### src/rtl/regfile_wb_arbiter_if.sv
// Writeback arbiter bus bundle.
// Carries both writeback requesters' handshakes, the registered regfile write port, and the
// two read ports with their raw and forwarded data.
//   slave  : the arbiter side (accepts requests, drives write port and forwarded read data)
//   master : the surrounding pipeline / regfile side
interface regfile_wb_arbiter_if #(
    parameter int unsigned DATA_W = 32,
    parameter int unsigned ADDR_W = 5
);
    logic              req0_valid;
    logic [ADDR_W-1:0] req0_reg;
    logic [DATA_W-1:0] req0_data;
    logic              req0_ready;

    logic              req1_valid;
    logic [ADDR_W-1:0] req1_reg;
    logic [DATA_W-1:0] req1_data;
    logic              req1_ready;

    logic              RegWrite;
    logic [ADDR_W-1:0] writereg;
    logic [DATA_W-1:0] writedata;

    logic [ADDR_W-1:0] readreg1;
    logic [ADDR_W-1:0] readreg2;
    logic [DATA_W-1:0] rf_readdata1;
    logic [DATA_W-1:0] rf_readdata2;
    logic [DATA_W-1:0] fwd_readdata1;
    logic [DATA_W-1:0] fwd_readdata2;

    modport slave (
        input  req0_valid, req0_reg, req0_data,
        output req0_ready,
        input  req1_valid, req1_reg, req1_data,
        output req1_ready,
        output RegWrite, writereg, writedata,
        input  readreg1, readreg2, rf_readdata1, rf_readdata2,
        output fwd_readdata1, fwd_readdata2
    );

    modport master (
        output req0_valid, req0_reg, req0_data,
        input  req0_ready,
        output req1_valid, req1_reg, req1_data,
        input  req1_ready,
        input  RegWrite, writereg, writedata,
        output readreg1, readreg2, rf_readdata1, rf_readdata2,
        input  fwd_readdata1, fwd_readdata2
    );
endinterface

### src/rtl/regfile_wb_arbiter.sv
// Regfile writeback arbiter.
// Shares the single regfile write port between ALU writeback (requester 0) and load writeback
// (requester 1). One grant per cycle, round-robin (FAIR=1) or req0-first (FAIR=0). The winner
// is registered into a one-cycle output stage; the in-flight write is forwarded onto both read
// ports so reads in the write cycle see the new value.
// Ports:
//   clk          system clock, rising edge
//   rst          synchronous active-high reset
//   bus          regfile_wb_arbiter_if.slave (requests, write port, read forwarding)
//   conflict_cnt saturating count of cycles with both requesters valid
module regfile_wb_arbiter #(
    parameter int unsigned DATA_W = 32,
    parameter int unsigned ADDR_W = 5,
    parameter int unsigned FAIR   = 1,
    parameter int unsigned CNT_W  = 16
) (
    input  logic                 clk,
    input  logic                 rst,
    regfile_wb_arbiter_if.slave  bus,
    output logic [CNT_W-1:0]     conflict_cnt
);
    localparam bit Fair = (FAIR != 0);

    logic              grant0, grant1, xfer;
    logic [ADDR_W-1:0] sel_reg;
    logic [DATA_W-1:0] sel_data;

    logic              last_q;      // 1: requester 1 won the most recent transfer
    logic              regwrite_q;
    logic [ADDR_W-1:0] writereg_q;
    logic [DATA_W-1:0] writedata_q;
    logic [CNT_W-1:0]  conflict_q, conflict_d;

    // On a tie req0 wins unless round-robin says req0 was the last winner.
    always_comb begin
        grant0   = 1'b0;
        grant1   = 1'b0;
        if (!rst) begin
            grant0 = bus.req0_valid & (~bus.req1_valid | ~Fair | last_q);
            grant1 = bus.req1_valid & ~grant0;
        end
        xfer     = grant0 | grant1;
        sel_reg  = grant1 ? bus.req1_reg  : bus.req0_reg;
        sel_data = grant1 ? bus.req1_data : bus.req0_data;
    end

    always_comb begin
        conflict_d = conflict_q;
        if (bus.req0_valid && bus.req1_valid && (conflict_q != {CNT_W{1'b1}})) begin
            conflict_d = conflict_q + {{(CNT_W-1){1'b0}}, 1'b1};
        end
    end

    always_ff @(posedge clk) begin
        if (rst) begin
            last_q      <= 1'b1;
            regwrite_q  <= 1'b0;
            writereg_q  <= '0;
            writedata_q <= '0;
            conflict_q  <= '0;
        end else begin
            conflict_q <= conflict_d;
            if (xfer) begin
                last_q      <= grant1;
                // r0 writes are accepted and latched but never enabled.
                regwrite_q  <= (sel_reg != '0);
                writereg_q  <= sel_reg;
                writedata_q <= sel_data;
            end else begin
                regwrite_q  <= 1'b0;
            end
        end
    end

    assign bus.req0_ready = grant0;
    assign bus.req1_ready = grant1;
    assign bus.RegWrite   = regwrite_q;
    assign bus.writereg   = writereg_q;
    assign bus.writedata  = writedata_q;
    assign conflict_cnt   = conflict_q;

    assign bus.fwd_readdata1 = (regwrite_q && (writereg_q == bus.readreg1) && (bus.readreg1 != '0))
                               ? writedata_q : bus.rf_readdata1;
    assign bus.fwd_readdata2 = (regwrite_q && (writereg_q == bus.readreg2) && (bus.readreg2 != '0))
                               ? writedata_q : bus.rf_readdata2;
endmodule

### src/flat_wrapper.sv
// flat-port wrapper written by rule: the top's interface ports become plain ports
module regfile_wb_arbiter_flat 
#(
    parameter int unsigned DATA_W = 32,
    parameter int unsigned ADDR_W = 5,
    parameter int unsigned FAIR   = 1,
    parameter int unsigned CNT_W  = 16
)
  (clk, rst, conflict_cnt, bus_req0_valid, bus_req0_reg, bus_req0_data, bus_req0_ready, bus_req1_valid, bus_req1_reg, bus_req1_data, bus_req1_ready, bus_RegWrite, bus_writereg, bus_writedata, bus_readreg1, bus_readreg2, bus_rf_readdata1, bus_rf_readdata2, bus_fwd_readdata1, bus_fwd_readdata2);
  regfile_wb_arbiter_if #(.DATA_W(DATA_W), .ADDR_W(ADDR_W)) bus_i ();
  input  logic clk;
  input  logic rst;
  output logic [CNT_W-1:0] conflict_cnt;
  input wire logic [$bits(bus_i.req0_valid)-1:0] bus_req0_valid;
  input wire logic [$bits(bus_i.req0_reg)-1:0] bus_req0_reg;
  input wire logic [$bits(bus_i.req0_data)-1:0] bus_req0_data;
  output wire logic [$bits(bus_i.req0_ready)-1:0] bus_req0_ready;
  input wire logic [$bits(bus_i.req1_valid)-1:0] bus_req1_valid;
  input wire logic [$bits(bus_i.req1_reg)-1:0] bus_req1_reg;
  input wire logic [$bits(bus_i.req1_data)-1:0] bus_req1_data;
  output wire logic [$bits(bus_i.req1_ready)-1:0] bus_req1_ready;
  output wire logic [$bits(bus_i.RegWrite)-1:0] bus_RegWrite;
  output wire logic [$bits(bus_i.writereg)-1:0] bus_writereg;
  output wire logic [$bits(bus_i.writedata)-1:0] bus_writedata;
  input wire logic [$bits(bus_i.readreg1)-1:0] bus_readreg1;
  input wire logic [$bits(bus_i.readreg2)-1:0] bus_readreg2;
  input wire logic [$bits(bus_i.rf_readdata1)-1:0] bus_rf_readdata1;
  input wire logic [$bits(bus_i.rf_readdata2)-1:0] bus_rf_readdata2;
  output wire logic [$bits(bus_i.fwd_readdata1)-1:0] bus_fwd_readdata1;
  output wire logic [$bits(bus_i.fwd_readdata2)-1:0] bus_fwd_readdata2;
  assign bus_i.req0_valid = bus_req0_valid;
  assign bus_i.req0_reg = bus_req0_reg;
  assign bus_i.req0_data = bus_req0_data;
  assign bus_req0_ready = bus_i.req0_ready;
  assign bus_i.req1_valid = bus_req1_valid;
  assign bus_i.req1_reg = bus_req1_reg;
  assign bus_i.req1_data = bus_req1_data;
  assign bus_req1_ready = bus_i.req1_ready;
  assign bus_RegWrite = bus_i.RegWrite;
  assign bus_writereg = bus_i.writereg;
  assign bus_writedata = bus_i.writedata;
  assign bus_i.readreg1 = bus_readreg1;
  assign bus_i.readreg2 = bus_readreg2;
  assign bus_i.rf_readdata1 = bus_rf_readdata1;
  assign bus_i.rf_readdata2 = bus_rf_readdata2;
  assign bus_fwd_readdata1 = bus_i.fwd_readdata1;
  assign bus_fwd_readdata2 = bus_i.fwd_readdata2;
  regfile_wb_arbiter #(.DATA_W(DATA_W), .ADDR_W(ADDR_W), .FAIR(FAIR), .CNT_W(CNT_W)) u_core (.clk(clk), .rst(rst), .bus(bus_i), .conflict_cnt(conflict_cnt));
endmodule
### config.mk
export PLATFORM = ihp-sg13g2
export DESIGN_NAME = regfile_wb_arbiter_flat
export DESIGN_NICKNAME = d
export VERILOG_FILES = /design/src/rtl/regfile_wb_arbiter_if.sv /design/src/rtl/regfile_wb_arbiter.sv /design/src/flat_wrapper.sv
export SDC_FILE = /design/constraint.sdc
export NUM_CORES = 1
export LEC_CHECK = 0
export ABC_AREA = 1
export BUFFER_PORTS_ARGS = -buffer_cell sg13g2_buf_1
export CORE_MARGIN = 20
export CORE_UTILIZATION = 49
export CTS_BUF_LIST = sg13g2_buf_16
export CTS_CLUSTER_SIZE = 6
export DETAILED_ROUTE_END_ITERATION = 8
export PLACE_DENSITY_LB_ADDON = 0.25
export SLEW_MARGIN = 5
export SYNTH_ARGS = -nofsm -noshare
export SYNTH_HDL_FRONTEND = slang
export SYNTH_SLANG_ARGS = --single-unit
### constraint.sdc
create_clock -name clk -period 2.7 [get_ports clk]
set_clock_uncertainty 0.05 [all_clocks]
set_input_delay 0.135 -clock clk [delete_from_list [all_inputs] [get_ports clk]]
set_output_delay 0.135 -clock clk [all_outputs]
set_load 0.05 [all_outputs]
==> results.tsv, run 1 <==
metric	value	unit
status	finished clean	
Comb power frac	0.214	
Sw Pwr	619	uW
Critical Path AT	1790	ps
Multi-input gate area	0.00351	mm^2
vias in the first global route	4415	
Final Hold Fails	0	
Residual DRC	0	
fillers	695	
RSZ-0062 raised after global routing	no	
Die H	159	um
clock root buffer	buf_16	
Worst VDD drop	4590	uV
clk sinks	55	
Yosys top cell area share	0.391	
WL/cell	25.5	um
kind of critical path	register to output port	
H-tree depth	3	
Routed WL	21.6	mm
placed cell count	837	
ranking of synthesized cells by area	dfrbpq_1, o21ai_1, mux2_1	
vias post-DR	4540	
Worst Path Required	2520	ps
Final Max Tran Viols	0	
max-fanout violation count	0	
leakage power	0.281	uW
Layout Utilization	0.720	
sequential share of the synthesized area	0.391	
first-pass GRT wire length	32.1	mm
Tightest Pin Transition	367	ps
Hold Path Class	primary input to register	
largest net degree at the start of global routing	9	
Die Span X	159	um
aggregate negative setup slack	0	ps
Yosys cell types	27	
initial antenna violation count	0	
post-synthesis compound-gate area fraction	0.208	
PwrDens	251	mW/mm^2
num tapcells	0	
num rows	30	
switching share of power	0.255	
Synth area leader	dfrbpq_1	
core area	0.0134	mm^2
drt pass-1 iters	5	
final setup fails	0	
CP max FO	8	
WL Metal4	1.08	mm
MaxCap Viol Count	0	
Gate Count Post-Synth	499	
most frequent cell after synthesis	o21ai_1	
Final #Nets	1000	
Sequential Power Share	0.492	
share of cells above drive strength 1	0.0413	
Post-synth top cells	o21ai_1, nand2_1, dfrbpq_1	
FF/Latch Area	0.00269	mm^2
XOR/XNOR Fraction of Synth Area	0.0274	
part of the power in the clock network	0.294	
Num CTS Buffers	9	
Clock Tree Buf Depth	2	
startpoint class of the critical path	register	
Initial DRC Count	225	
final worst path period share	0.732	
Die ar.	0.0251	mm^2
mux cell area share after synthesis	0.0975	
Most used DFF post-synth	dfrbpq_1	
Worst slew margin	0.854	
I/O Buffers	271	
detailed placement HPWL	18.8	mm
TritonCTS clock tree	built	
largest family of logic cells by synthesized area	compound AO/OA/AOI/OAI gates	
Avg Inst Size Synth	13.8	um^2
# diodes	0	
CTS clk-pin slew, worst paths	20	ps
Via density	5.36	
Overflow after GRT	0	
routed length on Metal2	11.4	mm
Skew-Pair Late Insertion Delay	160	ps
hold_ws	130	ps
Netlist Area Pre-Place	0.00688	mm^2
Non-Filler Instances	847	
Synth warnings	1	
fmax	506	MHz
post_cts resized	0	
Layout area overhead	40.1	%
Post-CTS Setup Inserts	0	
post-synthesis simple-gate area fraction	0.177	
Int Power	1800	uW
Initial Utilization	0.514	
Worst setup EP type	output port	
Placer Congestion	0.647	
Synth Register Bits	55	
post-detailed-route count of antenna-violating nets	0	
I/O pins	272	
Final min period	1980	ps
hold_buf cts	0	
Metal3 WL	9.10	mm
Total GRT Usage	0.113	
## metrics by stage
step	instance area, um^2	setup WS [ps]	power, uW
2_1_floorplan	7280	1060	1560
3_3_place_gp	9230	949	1700
3_5_place_dp	9230	837	1710
4_1_cts	9640	729	2430
5_1_grt	9640	539	2500
6_report	9640	723	2420
## cells in the final DEF (no fill, tap or decap)
master	instances
buf_1	318
o21ai_1	105
nand2_1	85
dfrbpq_1	55
tiehi	55
inv_1	54
a21oi_1	45
mux2_1	37
nor2_1	14
nand3_1	12
xnor2_1	10
buf_16	9
nand2_2	8
nand4_1	6
nor2b_1	6
nor3_1	5
a21oi_2	5
nor2_2	4
xor2_1	3
inv_2	3
nor2b_2	3
nor3_2	2
and2_1	1
nand3b_1	1
buf_2	1
## state kept, by name, indices dropped and copies added (netlist names)
signal                flops
u_core.bus.writedata     32
u_core.conflict_cnt      16
u_core.bus.RegWrite       1
u_core.bus.writereg       5
u_core.last_q             1
## critical path, cell delays in order, from the launching register on
cell      delay, ps
dfrbpq_1        230
inv_1            70
nand4_1          70
a21oi_1          70
nor3_1          100
nand4_1         340
buf_2           220
buf_1           160
o21ai_1         150
buf_1           240
## cell families (layout without fill, tap and decap cells)
kind of cell	count (synthesis)	count (layout)
DFF	55	55
AOI/OAI and AO/OA	155	155
buffers and inverters	91	385
xor gates and xnor gates	13	13
and+or+nand+nor	147	147
other	1	55
muxes	37	37
## per-layer routing
metal,share of wire,GRT usage,vias up
Metal1,-,-,2336
Metal2,0.53,0.296,2047
Metal3,0.42,0.167,157
Metal4,0.050,0.00375,0
Metal5,0,0,-
## power by group through the flow
stage                     combinational, uW  clock, uW  sequential [uW]
final                                   518        712             1190
after global routing                    557        747             1200
after CTS                               519        719             1190
after detailed placement                515          0             1200
after global placement                  504          0             1200
after floorplan                         269          0             1290
## final cells by class
cell class	count	share of cell area
Clock buffer	9	0.0423
Sequential cell	55	0.279
Tie cell	55	0.0414
Clock inverter	1	0.000564
Timing Repair Buffer	319	0.240
Inverter	56	0.0322
Multi-Input combinational cell	352	0.364
## worst paths after layout
path / from / cells past startpoint / slack [ps] / endpoint
hold reg to reg: u_core.conflict_cnt[15]$_SDFFE_PP0P_ / 2 / 260 / u_core.conflict_cnt[15]$_SDFFE_PP0P_
hold / removal: bus_req0_valid / 2 / 130 / u_core.last_q$_SDFFE_PP1P_
setup / recovery: u_core.bus.writereg[2]$_SDFFE_PP0P_ / 9 / 720 / bus_fwd_readdata2[22]
setup reg to reg: u_core.conflict_cnt[0]$_SDFFE_PP0P_ / 11 / 800 / u_core.conflict_cnt[3]$_SDFFE_PP0P_
No activity file was read; power rests on OpenSTA's default activity.
==> run 2, diff against run 1 <==
- ABC_AREA: 1 -> 0
- CORE_UTILIZATION: 49 -> 42
- clock period: 2.7 -> 1.62 ns (I/O delays scaled with it)
==> run 2 against run 1 <==
  * Synthesized cell count shrank 1.2%
  * Worst hold slack lost 76 ps
  * Power grew 66%
  * Via count grew 1.5%
  * Combinational power grew 59%
  * Final cell count is the same
  * Sequential cell count is the same
  * Critical path depth shrank 2
  * Synthesized area grew 5.7%
  * Sequential power grew 67%
  * Clock-buffer cell count is the same
  * Critical endpoint is now bus_fwd_readdata1[8]
==> results.tsv, run 2 <==
metric	value	unit	change
Skew-Pair Late Insertion Delay	160	ps	about the same
Hold Path Sink	u_core.bus.writedata[23]$_SDFFE_PP0P_		
Critical Path AT	1400	ps	-390 ps
Clock Tree Buf Depth	2		unchanged
sequential share of the synthesized area	0.370		-0.0211
hold_buf cts	0		unchanged
most frequent cells in the layout	buf_1, nor3_1, mux2_1, tiehi, dfrbpq_1		
Overflow after GRT	0		unchanged
Die Span X	172	um	+8.3%
share of cells above drive strength 1	0.0909		+0.0496
vias in the first global route	4518		+2.3%
H-tree depth	3		unchanged
Worst setup EP type	output port		
Place WS	167	ps	-670 ps
Gate Count Post-Synth	493		-1.2%
Critical Path Slowest Stage Cell	dfrbpq_1		
Layout Utilization	0.626		-0.0940
Worst slew margin	0.850		-0.00381
Final Worst Setup Slack	89.6	ps	-633 ps
Worst path most repeated cell	buf_2		
max-fanout violation count	0		unchanged
Netlist Area Pre-Place	0.00728	mm^2	+5.7%
first-pass GRT wire length	32.5	mm	+1.3%
final worst path period share	0.945		
# diodes	0		unchanged
post-route cell area	0.0105	mm^2	+9.4%
Yosys top cell area share	0.370		-0.0211
CP delay by family, top	buffers and inverters		
detailed placement HPWL	19.4	mm	+2.8%
Initial DRC Count	285		+27%
Min-Delay Path Depth	3		+1
Placer Congestion	0.541		-16%
Total GRT Usage	0.0983		-0.0144
Int Power	3040	uW	+68%
final total power	4020	uW	+66%
Tightest Pin Transition	377	ps	+9.54 ps
num tapcells	0		unchanged
Layout area overhead	44.9	%	
Initial Utilization	0.432		-0.0821
largest net degree at the start of global routing	9		unchanged
CTS clk-pin slew, worst paths	20	ps	about the same
initial antenna violation count	0		unchanged
r2r endpoint	u_core.conflict_cnt[14]$_SDFFE_PP0P_		
core area	0.0168	mm^2	+26%
Sw Pwr	979	uW	+58%
worst path bufs/invs	3		-1
Reg-to-Reg Start	u_core.conflict_cnt[5]$_SDFFE_PP0P_		
vias post-DR	4607		+1.5%
drt pass-1 iters	4		-1
Most used DFF post-synth	dfrbpq_1		
PwrDens	381	mW/mm^2	+52%
worst-path cell chain	or4_1 > a21oi_1 > nor3_2 > buf_2 > buf_4 > mux2_1 > buf_2		
Final Max Tran Viols	0		unchanged
Final Hold Fails	0		unchanged
Comb power frac	0.205		-0.009
status	finished clean		
I/O pins	272		unchanged
I/O Buffers	271		unchanged
clk sinks	55		unchanged
placed cell area	0.0100	mm^2	+8.8%
Residual DRC	0		unchanged
mux cell area share after synthesis	0.165		+0.0671
number of flip-flops in the largest register	32		unchanged
part of the power in the clock network	0.300		+0.006
WL/cell	26.7	um	+4.7%
largest family of logic cells by synthesized area	simple AND/OR/NAND/NOR gates		
leakage power	0.454	uW	+61%
Worst VDD drop	4250	uV	-7.3%
Avg Inst Size Synth	14.8	um^2	+7.0%
fmax	653	MHz	
Synth Register Bits	55		unchanged
fillers	915		+32%
ranking of synthesized cells by area	dfrbpq_1, mux2_1, nor3_1		
final setup fails	0		unchanged
Final #Nets	1000		unchanged
Worst path max stage delay	240	ps	-100 ps
post-synthesis compound-gate area fraction	0.0761		-0.132
Die H	172	um	+8.3%
Via density	5.44		+1.5%
XOR/XNOR Fraction of Synth Area	0.0160		-0.0115
MaxCap Viol Count	0		unchanged
Post-synth top cells	nor3_1, mux2_1, dfrbpq_1		
Final min period	1530	ps	
Die ar.	0.0295	mm^2	+17%
most frequent cell after synthesis	nor3_1		
TritonCTS clock tree	built		
switching share of power	0.244		-0.0117
RSZ-0062 raised after global routing	yes		
post-synthesis simple-gate area fraction	0.290		+0.113
reg2reg path depth	4		-7
reg-to-reg slack, setup	270	ps	-530 ps
CP max FO	8		unchanged
Routed WL	22.6	mm	+4.7%
clock root buffer	buf_16		
kind of critical path	register to output port		
Yosys cell types	28		+3.7%
Synth area leader	dfrbpq_1		
Hold Startpoint	bus_req1_data[23]		
num rows	34		+13%
Worst Path Required	1490	ps	-1030 ps
Sequential Power Share	0.495		+0.003
startpoint class of the critical path	register		
Num CTS Buffers	9		unchanged
Hold Path Class	primary input to register		
aggregate negative setup slack	0	ps	unchanged
commonest non-fill, non-tap cell in the layout	buf_1		
post-detailed-route count of antenna-violating nets	0		unchanged
Synth warnings	1		unchanged
==> run 2: worst min-delay path, delay by kind of cell <==
| family | cells | cell delay [ps] |
|---|---|---|
| and+or+nand+nor | 2 | 100 |
| buffers and inverters | 1 | 50 |
==> run 2: power groups by stage <==
stage	clock [uW]	combinational, uW	sequential, uW
2_1_floorplan	0	405	2110
3_3_place_gp	0	795	2000
3_5_place_dp	0	810	2000
4_1_cts	1230	816	1990
5_1_grt	1270	883	2000
6_report	1200	824	1990
==> run 2: cells by family after synthesis <==
group           after synthesis
compound gates               60
flops                        55
mux                          66
xor+xnor                      8
other cells                   1
buf+inv                      87
simple gates                216
==> run 2: routing by layer <==
layer | track usage | vias up | routed length, um
Metal3 | 0.132 | 123 | 8730
Metal2 | 0.275 | 2076 | 13200
Metal5 | 0 | - | 0
Metal4 | 0.00423 | 0 | 736
Metal1 | - | 2408 | -
==> run 2: through the flow <==
step	cells	hold WS [ps]
after floorplan	547	154
after global placement	837	218
after detailed placement	837	220
after CTS	847	39.8
after global routing	847	36.9
final	847	54.2
==> run 2: worst max-delay path by stage <==
stage / start / endpoint / slack, ps / cells after the start
floorplan: u_core.bus.writereg[1]$_SDFFE_PP0P_ / bus_fwd_readdata1[10] / 240 / 5
finish: u_core.bus.writereg[2]$_SDFFE_PP0P_ / bus_fwd_readdata1[8] / 90 / 7
global placement: u_core.bus.writereg[2]$_SDFFE_PP0P_ / bus_fwd_readdata1[10] / 250 / 7
CTS: u_core.bus.writereg[2]$_SDFFE_PP0P_ / bus_fwd_readdata1[4] / 0.9 / 7
global route: u_core.bus.writereg[2]$_SDFFE_PP0P_ / bus_fwd_readdata1[30] / -20 / 7
detailed placement: u_core.bus.writereg[2]$_SDFFE_PP0P_ / bus_fwd_readdata1[8] / 170 / 7
==> run 2: what timing repair did <==
item | in CTS | in global routing
setup endpoints to repair | 7 | 45
pin swaps | 0 | 0
setup buffers | 0 | 0
gates resized for setup | 7 | 32
==> run 2: area by class of cell <==
class	instances	area, um^2	area share
Clock buffer	9	408	0.0387
Multi-Input combinational cell	350	3980	0.377
Timing Repair Buffer	333	2820	0.268
Inverter	44	240	0.0227
Sequential cell	55	2700	0.256
Clock inverter	1	5.44	0.000516
Tie cell	55	399	0.0379
==> run 3, diff against run 2 <==
- CORE_UTILIZATION: 42 -> 43
- CTS_BUF_LIST: sg13g2_buf_16 -> sg13g2_buf_8
==> run 3 against run 2 <==
  * Global-route usage increased by 0.39 points
  * Fmax is 0.19% lower
  * Core utilization rose by 1.2 points
  * First-iteration DRC count up 6.3%
  * Via count grew 0.78%
  * Final cell count fell by 0.35%
  * Power fell by 12%
  * Die area shrank 1.8%
  * Worst setup slack got worse by 2.9 ps
  * Combinational power decreased by 0.7%
==> results.tsv, run 3 (same netlist as run 2, synthesis figures left out) <==
metric	value	unit	change
number of flip-flops in the largest register	32		unchanged
Initial DRC Count	303		+6.3%
Worst Path Required	1490	ps	about the same
final total power	3540	uW	-12%
share of cells above drive strength 1	0.107		+0.0157
Die H	170	um	-0.89%
Skew-Pair Late Insertion Delay	180	ps	+20 ps
CP delay by family, top	buffers and inverters		
# diodes	0		unchanged
I/O pins	272		unchanged
max-fanout violation count	0		unchanged
reg-to-reg slack, setup	300	ps	+30 ps
vias post-DR	4643		+0.78%
Total GRT Usage	0.102		+0.00390
Final #Nets	997		-0.30%
RSZ-0062 raised after global routing	no		
Overflow after GRT	0		unchanged
Layout area overhead	41.8	%	
aggregate negative setup slack	0	ps	unchanged
drt pass-1 iters	4		unchanged
placed cell count	831		-0.72%
Placer Congestion	0.574		+6.1%
Die ar.	0.0289	mm^2	-1.8%
Initial Utilization	0.450		+0.0180
PwrDens	343	mW/mm^2	-9.8%
Tightest Pin Transition	326	ps	-51.2 ps
Crit. path cell count	7		unchanged
r2r endpoint	u_core.conflict_cnt[10]$_SDFFE_PP0P_		
Critical Path Slowest Stage Cell	dfrbpq_2		
Num CTS Buffers	9		unchanged
post-detailed-route count of antenna-violating nets	0		unchanged
WL/cell	27.1	um	+1.4%
H-tree depth	3		unchanged
first-pass GRT wire length	33.2	mm	+2.3%
Via density	5.50		+1.1%
Reg-to-Reg Start	u_core.conflict_cnt[5]$_SDFFE_PP0P_		
Non-Filler Instances	844		-0.35%
crit path launch	u_core.bus.writereg[1]$_SDFFE_PP0P_		
kind of critical path	register to output port		
Residual DRC	0		unchanged
most frequent cells in the layout	buf_1, nor3_1, mux2_1, tiehi, a21oi_1		
worst path bufs/invs	3		unchanged
Routed WL	22.9	mm	+1.1%
status	finished clean		
TritonCTS clock tree	built		
Critical Path AT	1400	ps	about the same
num tapcells	0		unchanged
Final Max Tran Viols	0		unchanged
worst-path cell chain	xnor2_1 > nand3_1 > nor3_2 > buf_8 > buf_2 > mux2_1 > buf_2		
vias in the first global route	4575		+1.3%
Clock Tree Buf Depth	2		unchanged
Worst path most repeated cell	buf_2		
hold_buf cts	0		unchanged
core area	0.0162	mm^2	-4.0%
detailed placement HPWL	19.6	mm	+1.1%
Worst slew margin	0.870		+0.0204
Hold Path Class	primary input to register		
Final Hold Fails	0		unchanged
Die Span X	170	um	-0.89%
reg2reg path depth	4		unchanged
Final min period	1530	ps	+2.91 ps
num rows	33		-2.9%
largest net degree at the start of global routing	9		unchanged
I/O Buffers	271		unchanged
startpoint class of the critical path	register		
Worst path max stage delay	210	ps	-30 ps
fillers	895		-2.2%
fmax	652	MHz	-0.19%
clock root buffer	buf_8		
Worst VDD drop	6670	uV	+57%
Worst setup EP type	output port		
final worst path period share	0.946		+0.00179
critical path endpoint	bus_fwd_readdata1[16]		
initial antenna violation count	0		unchanged
commonest non-fill, non-tap cell in the layout	buf_1		
leakage power	0.418	uW	-7.9%
clk sinks	55		unchanged
CTS clk-pin slew, worst paths	30	ps	about the same
CP max FO	7		-1
MaxCap Viol Count	0		unchanged
final setup fails	0		unchanged
run 3: cell types whose count changed in the layout (fill, tap and decap cells not counted), sizes merged:
| cell | delta |
|---|---|
| buf | -3 |
run 3: area by class of cell:
| class | instances | area (um^2) | area share |
|---|---|---|---|
| flip-flops and latches | 55 | 2700 | 0.262 |
| inverters | 44 | 240 | 0.0232 |
| tie cells | 55 | 399 | 0.0387 |
| clock buffers | 9 | 212 | 0.0206 |
| multi-input cells | 350 | 3980 | 0.385 |
| clock inverters | 1 | 5.44 | 0.000527 |
| repair buffers | 330 | 2790 | 0.270 |
run 3: power breakdown:
part / internal (uW) / switching (uW)
Clock: 411 / 331
Sequential: 1930 / 51.6
Combinational: 286 / 532
run 3: through the flow:
stage                     cell area (um^2)  utilization  worst slack (ps)  hold slack (ps)
final                                10300        0.638              86.7             39.2
after global placement                9900        0.613               219              218
after global routing                 10300        0.638             0.419             32.9
after floorplan                       7670            -               239              154
after CTS                            10200        0.631              1.53             28.1
after detailed placement              9900        0.613               129              220
run 3: how the worst min path moves through the flow:
stage                                 from                                    to  cells past startpoint
after floorplan             bus_req1_valid   u_core.conflict_cnt[0]$_SDFFE_PP0P_                      2
after global placement    bus_req1_data[2]  u_core.bus.writedata[2]$_SDFFE_PP0P_                      3
after detailed placement  bus_req1_data[2]  u_core.bus.writedata[2]$_SDFFE_PP0P_                      3
after CTS                 bus_req1_data[2]  u_core.bus.writedata[2]$_SDFFE_PP0P_                      3
after global routing      bus_req1_data[0]  u_core.bus.writedata[0]$_SDFFE_PP0P_                      3
final                     bus_req1_data[5]  u_core.bus.writedata[5]$_SDFFE_PP0P_                      3
run 3: per-layer routing:
layer	global-route usage	vias to the layer above	wire, um
Metal5	0	-	0
Metal3	0.135	126	8710
Metal4	0	0	761
Metal1	-	2401	-
Metal2	0.293	2116	13400
run 3: worst reg2reg max path, stage delays in order (launching register included):
cell and delay [ps]:
dfrbpq_1 250, nand4_1 320, nor3_2 220, and3_1 200
mux2_1 170
run 3: repair_timing:
item                       in CTS  in global routing
resized for setup              41                 23
setup endpoints to repair      42                 51
pin swaps                       1                  3
setup buffers                   1                  2
